$ cat src/rtl/grf_wb_sink.sv
// grf_wb_sink: general register file acting as the write-back sink.
//   - 2**AW registers of DW bits, register 0 hardwired to zero
//   - two combinational read ports with same-cycle write-to-read bypass
//   - handshaked dump port streaming every register, one per beat
// Ports:
//   clk, reset            clock, asynchronous active-high reset
//   ra1/ra2 -> rd1/rd2    combinational read ports (rs / rt)
//   we, wa, wd            write port (destination mux / write-data mux)
//   dump_start            pulse to begin a dump, honoured only when idle
//   dump_valid/dump_ready beat handshake
//   dump_idx/dump_data    index and live (bypassed) contents of current beat
//   dump_busy             high while scanning and in the done cycle
//   dump_done             one-cycle pulse after the last beat is accepted
module grf_wb_sink #(
   parameter int unsigned DW = 32,
   parameter int unsigned AW = 5
) (
   input  logic          clk,
   input  logic          reset,
   input  logic [AW-1:0] ra1,
   input  logic [AW-1:0] ra2,
   output logic [DW-1:0] rd1,
   output logic [DW-1:0] rd2,
   input  logic          we,
   input  logic [AW-1:0] wa,
   input  logic [DW-1:0] wd,
   input  logic          dump_start,
   output logic          dump_valid,
   input  logic          dump_ready,
   output logic [AW-1:0] dump_idx,
   output logic [DW-1:0] dump_data,
   output logic          dump_busy,
   output logic          dump_done
);

   localparam int unsigned NREG = 2**AW;
   localparam logic [AW-1:0] LAST_IDX = AW'(NREG - 1);

   typedef enum logic [1:0] {
      IDLE = 2'd0,
      SCAN = 2'd1,
      DONE = 2'd2
   } state_t;

   state_t        state;
   logic [DW-1:0] regs [NREG];

   // Register storage; entry 0 is never written so it stays zero.
   always_ff @(posedge clk or posedge reset) begin
      if (reset) begin
         for (int unsigned i = 0; i < NREG; i++) begin
            regs[i] <= '0;
         end
      end else if (we && (wa != '0)) begin
         regs[wa] <= wd;
      end
   end

   // Read port 1 with zero-latency bypass of the write in flight.
   always_comb begin
      rd1 = regs[ra1];
      if (ra1 == '0) begin
         rd1 = '0;
      end else if (we && (wa == ra1)) begin
         rd1 = wd;
      end
   end

   // Read port 2, same rule as port 1.
   always_comb begin
      rd2 = regs[ra2];
      if (ra2 == '0) begin
         rd2 = '0;
      end else if (we && (wa == ra2)) begin
         rd2 = wd;
      end
   end

   // Dump data tracks live contents, so a stalled beat picks up writes.
   always_comb begin
      dump_data = regs[dump_idx];
      if (dump_idx == '0) begin
         dump_data = '0;
      end else if (we && (wa == dump_idx)) begin
         dump_data = wd;
      end
   end

   // Dump sequencer; flags are registered alongside the state.
   always_ff @(posedge clk or posedge reset) begin
      if (reset) begin
         state      <= IDLE;
         dump_idx   <= '0;
         dump_valid <= 1'b0;
         dump_busy  <= 1'b0;
         dump_done  <= 1'b0;
      end else begin
         case (state)
            IDLE: begin
               dump_done <= 1'b0;
               if (dump_start) begin
                  state      <= SCAN;
                  dump_idx   <= '0;
                  dump_valid <= 1'b1;
                  dump_busy  <= 1'b1;
               end
            end
            SCAN: begin
               if (dump_ready) begin
                  // The last beat always exits; the index never wraps.
                  if (dump_idx == LAST_IDX) begin
                     state      <= DONE;
                     dump_valid <= 1'b0;
                     dump_done  <= 1'b1;
                  end else begin
                     dump_idx <= dump_idx + AW'(1);
                  end
               end
            end
            DONE: begin
               state     <= IDLE;
               dump_idx  <= '0;
               dump_busy <= 1'b0;
               dump_done <= 1'b0;
            end
            default: begin
               state      <= IDLE;
               dump_idx   <= '0;
               dump_valid <= 1'b0;
               dump_busy  <= 1'b0;
               dump_done  <= 1'b0;
            end
         endcase
      end
   end

endmodule
$ cat config.mk
export PLATFORM = asap7
export DESIGN_NAME = grf_wb_sink
export DESIGN_NICKNAME = d
export VERILOG_FILES = /design/src/rtl/grf_wb_sink.sv
export SDC_FILE = /design/constraint.sdc
export NUM_CORES = 2
export LEC_CHECK = 0
export BUFFER_PORTS_ARGS = -buffer_cell BUFx2_ASAP7_75t_R
export CAP_MARGIN = 20
export CORE_UTILIZATION = 40
export CORNER = WC
export DETAILED_ROUTE_END_ITERATION = 6
export PLACE_DENSITY = 0.68
export SYNTH_ARGS = -nofsm -noshare
export SYNTH_HDL_FRONTEND = slang
export SYNTH_SLANG_ARGS = --single-unit
export TNS_END_PERCENT = 5
$ cat constraint.sdc
# times in ps, capacitances in fF
create_clock -name clk -period 16950 [get_ports clk]
set_input_delay 3390 -clock clk [delete_from_list [all_inputs] [get_ports clk]]
set_output_delay 3390 -clock clk [all_outputs]
set_load 10 [all_outputs]
== Word level (Yosys, flattened, before mapping) ==
Index checks and enable logic that the tools add are counted.

* Add/subtract/negate cells: 1
* Order comparisons: 5
* Eq/ne operators: 10
* Mux-type cells: 34
* Bitwise operators: 6
* Reductions and logical operators: 15

{| class="wikitable"
|+ Operators by type and width
! cell !! count
|-
| 1024-bit bitwise mux || 1
|-
| 32-bit binary-select mux with 5-bit select || 3
|-
| 32-bit two-way mux || 13
|-
| 32-bit demux with 5-bit select || 1
|-
| 6-bit greater-or-equal comparator (second input constant) || 4
|-
| 5-bit inverter with 6-bit output || 4
|-
| 5-bit equality test || 3
|-
| 5-bit zero test || 3
|-
| 5-bit two-way mux || 3
|-
| 5-bit case mux with 2 select lines || 1
|-
| 2-bit != test (second input constant) || 4
|-
| 6-bit by 1-bit < comparator with 1-bit output (second input constant) || 1
|-
| 1-bit two-way mux || 6
|-
| 2-bit two-way mux || 3
|-
| 3-bit AND reduction || 2
|-
| 5-bit by 1-bit adder with 5-bit output (second input constant) || 1
|-
| 5-bit equality test (second input constant) || 1
|-
| 1-bit logical AND || 5
|-
| 5-bit nonzero test || 1
|-
| 2-bit case mux with 2 select lines || 1
|-
| 2-bit AND reduction || 2
|-
| 4-bit AND reduction || 1
|-
| 1-bit case mux with 3 select lines || 1
|-
| 2-bit by 1-bit equality test with 1-bit output (second input constant) || 1
|-
| 4 further kinds || 5
|}

* Flip-flop bits (word level): 1034
* Bits of input ports: 52
* Output and inout bits: 104
* Logic and storage cells: 108

== Longest topological paths before layout ==
* Word-level depth: 6
* Gate-level depth with buffers: 11

== Worst setup path before layout ==
No wires, ideal clock.

* Path kind: input to output
* From: input ra1[1]
* To: output rd1[12]
* Data arrival time: 3844.5 ps
* Path slack: 9715.5 ps
* Stages on the path: 10
* Buffers on the path: 4
* Cell sequence: BUFx3 BUFx2 BUFx2 BUFx2 AND2x2 AO21x1 OA211x2 OR3x1 AOI21x1 AO21x1

* Word-level cells in the longest chain between the ends: 6
* Elaborated cells between the ends (all ways): 9

{| class="wikitable"
|+ RTL lines
! item !! RTL line !! source
|-
| from (decl) || 20 || <nowiki>input logic [AW-1:0] ra1,</nowiki>
|-
| 5-bit inverter with 6-bit output (implied by the code) || 61 || <nowiki>rd1 = regs[ra1];</nowiki>
|-
| 32-bit binary-select mux with 5-bit select || 61 ||
|-
| 32-bit two-way mux (implied by the code) (2 in a row) || 61 ||
|-
| 32-bit two-way mux || 64 || <nowiki>end else if (we && (wa == ra1)) begin</nowiki>
|-
| 32-bit two-way mux (*) || 62 || <nowiki>if (ra1 == '0) begin</nowiki>
|-
| to (decl) || 22 || <nowiki>output logic [DW-1:0] rd1,</nowiki>
|}

Mark *: on every way between the ends. The rest lies on a longest branch, timed or not. The select of a mux whose other input is x is not followed.

== Final worst setup path ==
* From: input ra2[0]
* To: output rd2[15]

* Word-level cells in the longest chain between the ends: 6
* Elaborated cells between the ends (all ways): 9

{| class="wikitable"
|+ RTL lines
! item !! RTL line !! source
|-
| from (decl) || 21 || <nowiki>input logic [AW-1:0] ra2,</nowiki>
|-
| 5-bit inverter with 6-bit output (implied by the code) || 71 || <nowiki>rd2 = regs[ra2];</nowiki>
|-
| 32-bit binary-select mux with 5-bit select || 71 ||
|-
| 32-bit two-way mux (implied by the code) (2 in a row) || 71 ||
|-
| 32-bit two-way mux || 74 || <nowiki>end else if (we && (wa == ra2)) begin</nowiki>
|-
| 32-bit two-way mux (*) || 72 || <nowiki>if (ra2 == '0) begin</nowiki>
|-
| to (decl) || 23 || <nowiki>output logic [DW-1:0] rd2,</nowiki>
|}

Marks and branches as above.

==> results.py <==
metrics = {
    "placement": {
        "place_congestion": 0.6467,
        "placed_area_um2": 1120,
        "pre_cts_ws_ps": 9085,
        "dp_hpwl_mm": 27.03,
        "portBuffers": 155,
    },
    "layout": {
        "fin_nets": 9278,
        "fill_cells": 13360,
        "drive_above_1_share_pct": 34.41,
        "area_delta_synth_final_pct": 5.029,
        "diodes": 0,
        "stdcell_area_um2": 1154,
    },
    "synthesis": {
        "syn_inst": 8764,
        "yosysUniqueCellTypes": 39,
        "synth-async-reset-ratio_pct": 100.0,
        "ys.flop_type": "DFFASRHQNx1",
        "ys_ff_latch": 1002,
        "avgSynthCellArea_um2": 0.1253,
        "synth_area_um2": 1098,
        "ys.warnings.count": 1,
        "ys_seq_area_share_pct": 34.58,
    },
    "setup_path": {
        "path_cells": "BUFx8 > BUFx5 > BUFx3 > BUFx5 > BUFx2 > OR2x2 > OA211x2 > AOI211x1 > OR4x1 > AND3x1 > OR3x1 > OA211x2 > BUFx2",
        "critPathCaptureType": "output port",
        "r2r-start": "dump_idx[1]",
        "crit_fanout": 65,
        "r2r_slack_ps": 16130,
        "arrival_ps": 4549,
        "cp-start-kind": "input pin",
        "critPathRequiredTime_ps": 13560,
        "startpoint": "ra2[0]",
        "cp_top_family": "buffers and inverters",
        "critPathKind": "input pin to output port",
        "path_buf_inv": 6,
        "critPathMaxStageDelay_ps": 170,
        "critPathSlowestCell": "BUFx2",
    },
    "worst_hold_path": {
        "holdCritPathClass": "flip-flop to flip-flop",
        "hold_start": "regs[946]",
    },
    "clock_network": {
        "numClockSinks": 1002,
        "ctsResizeCount": 0,
        "cts_inserted_buffers": 61,
        "cts_hold_buffers": 0,
        "clk_path_buf_depth": 3,
        "postCtsSetupBuffers": 0,
        "cts_tree": "built",
        "htree_levels": 2,
        "clk_pin_slew_ps": 27,
        "clk_latency_ps": 138,
        "cts-root-buf": "BUFx16f",
    },
    "sta": {
        "rsz0062_at_grt": "false",
        "fin_skew_ps": 1.285,
        "hold_viol_final": 0,
        "clock.fmax_mhz": 126.0,
        "setup_tns_ps": 0,
        "worstMarginPinSlew_ps": 325.2,
        "slew_violations": 27,
        "finalSetupViolations": 0,
        "whs_ps": 103.1,
        "finalCriticalPeriod_ps": 7939,
        "setup_ws_ps": 9011,
        "fin_crit_sh_pct": 46.84,
        "slew_headroom_pct": -1.634,
    },
    "detailed_routing": {
        "drc_errors": 0,
        "firstDrtPassIters": 6,
        "viasPerCell": 10.31,
        "dr.first_iter.drc_count": 3848,
        "drtAntennaViolNets": 0,
        "wl_per_cell_um": 4.653,
        "vias": 101600,
        "drt_wl_total_mm": 45.87,
    },
    "global_routing": {
        "overflow": 0,
        "grt_pass1_wl_mm": 60.92,
        "grt_pass1_vias": 82330,
        "grt_use_total_pct": 17.68,
        "grt_start_max_net_pins": 103,
    },
    "floorplanning": {
        "die_y_um": 54.40,
        "coreArea_um2": 2727,
        "die_w_um": 54.40,
        "pin_count": 156,
        "start_util_pct": 40.28,
        "die_area_um2": 2960,
        "row_count": 193,
    },
    "outcome": {
        "violations": "slew limit",
        "status": "complete, but fails checks",
    },
    "pwr": {
        "p_leak_nw": 11110,
        "peakVddDrop_v": 0.0001319,
        "power_w": 0.0002852,
        "p_per_area_nw_per_um2": 247.2,
    },
    "run": {
        "cap_violations": 0,
    },
}
## registers in the layout, summed over array words and instances (netlist names)
| name | flops |
|---|---|
| dump_busy | 1 |
| dump_done | 1 |
| dump_idx | 5 |
| dump_valid | 1 |
| regs | 992 |
| state | 2 |
## worst min-delay path, stage by stage, from the launching register on
cell and delay (ps):
DFFASRHQNx1 87, NAND2x1 17, OA21x2 24
## cells by family after synthesis
| family | Yosys count | synth area share (%) |
|---|---|---|
| compound gates | 3727 | 36.25 |
| simple gates | 2459 | 19.85 |
| buf+inv | 1563 | 9.141 |
| flops | 1002 | 34.58 |
| xor+xnor | 12 | 0.1752 |
| other cells | 1 | 0.003982 |
## layer usage
| metal | share of wire, % | up-vias | track usage, % | routed length [µm] |
|---|---|---|---|---|
| M1 | - | 30780 | - | - |
| M2 | 26 | 55160 | 36.35 | 11810 |
| M3 | 45 | 13540 | 34.11 | 20670 |
| M4 | 23 | 1923 | 10.34 | 10360 |
| M5 | 5.9 | 155 | 6.070 | 2685 |
| M6 | 0.34 | 37 | 0.1696 | 154 |
| M7 | 0.43 | - | 0.6182 | 195 |
## placed cells by master, fill, tap and decap left out, types with 158 or more instances in the layout
cell type,netlist,layout
NAND2x1,1326,1326
OA211x2,899,899
AO221x1,158,158
TIEHIx1,1,1002
OA21x2,1163,1163
BUFx2,925,249
AND2x2,419,419
OR3x1,191,191
AO21x1,1125,1125
INVx1,542,533
DFFASRHQNx1,1002,1002
## power breakdown
group | total, W | switching [W] | leakage (nW) | internal [W]
clock network | 0.0000562 | 0.0000217 | 738 | 0.0000337
registers | 0.0000820 | 0.0000130 | 2650 | 0.0000664
logic | 0.000147 | 0.0000769 | 7720 | 0.0000624
total | 0.000285 | 0.000112 | 11100 | 0.000162
## layout make-up
| cell class | count | area (µm²) | area share, % |
|---|---|---|---|
| multi-input combinational | 6198 | 618.1 | 53.58 |
| sequential | 1002 | 379.8 | 32.92 |
| tie | 1002 | 43.83 | 3.799 |
| timing repair buffer | 413 | 36.39 | 3.154 |
| clock buffer | 95 | 32.19 | 2.790 |
| inverter | 548 | 24.64 | 2.136 |
| tap | 581 | 16.94 | 1.469 |
| clock inverter | 20 | 1.706 | 0.1479 |
## worst paths after layout
check,to,depth (start not counted)
setup / recovery,rd2[15],13
hold / removal,regs[946],2
setup reg to reg,dump_idx[1],6
hold reg to reg,regs[946],2
max in group asynchronous,regs[277],5
min in group asynchronous,regs[264],2
## per-stage QoR
| step | std cells | util [%] |
|---|---|---|
| final | 9859 | 42.31 |
| after global routing | 9859 | 42.31 |
| after CTS | 9859 | 42.31 |
| after detailed placement | 9744 | 41.07 |
| after global placement | 9744 | 41.07 |
| after floorplan | 9765 | - |
## cell usage after synthesis (2+ instances only)
cell / number / area [µm²]
NOR3x1: 3 / 0.4811
OA33x2: 34 / 4.957
AOI22x1: 45 / 6.561
AO222x2: 13 / 2.274
OAI22x1: 35 / 5.103
BUFx2: 925 / 67.43
OA31x2: 13 / 2.843
BUFx6f: 8 / 1.166
BUFx3: 72 / 6.299
AOI21x1: 44 / 5.132
DFFASRHQNx1: 1002 / 379.8
OA22x2: 10 / 1.458
BUFx4f: 8 / 0.9331
NAND2x1: 1326 / 116.0
XOR2x2: 7 / 1.123
AND4x1: 26 / 2.654
AND2x2: 419 / 36.65
OR4x1: 119 / 12.15
AO22x1: 47 / 6.167
OR2x2: 86 / 7.523
INVx1: 542 / 23.71
OR3x1: 191 / 16.71
AND3x1: 149 / 13.03
OA211x2: 899 / 104.9
AOI211x1: 29 / 5.074
AOI221x1: 5 / 1.021
NOR2x1: 120 / 10.50
OAI21x1: 47 / 5.482
AO32x1: 59 / 6.882
AO21x1: 1125 / 98.42
XNOR2x2: 5 / 0.8019
OR5x1: 19 / 2.216
AO221x1: 158 / 23.04
BUFx12f: 2 / 0.5249
INVx2: 6 / 0.3499
OA21x2: 1163 / 118.7
Power figures use the tool's default switching activity.
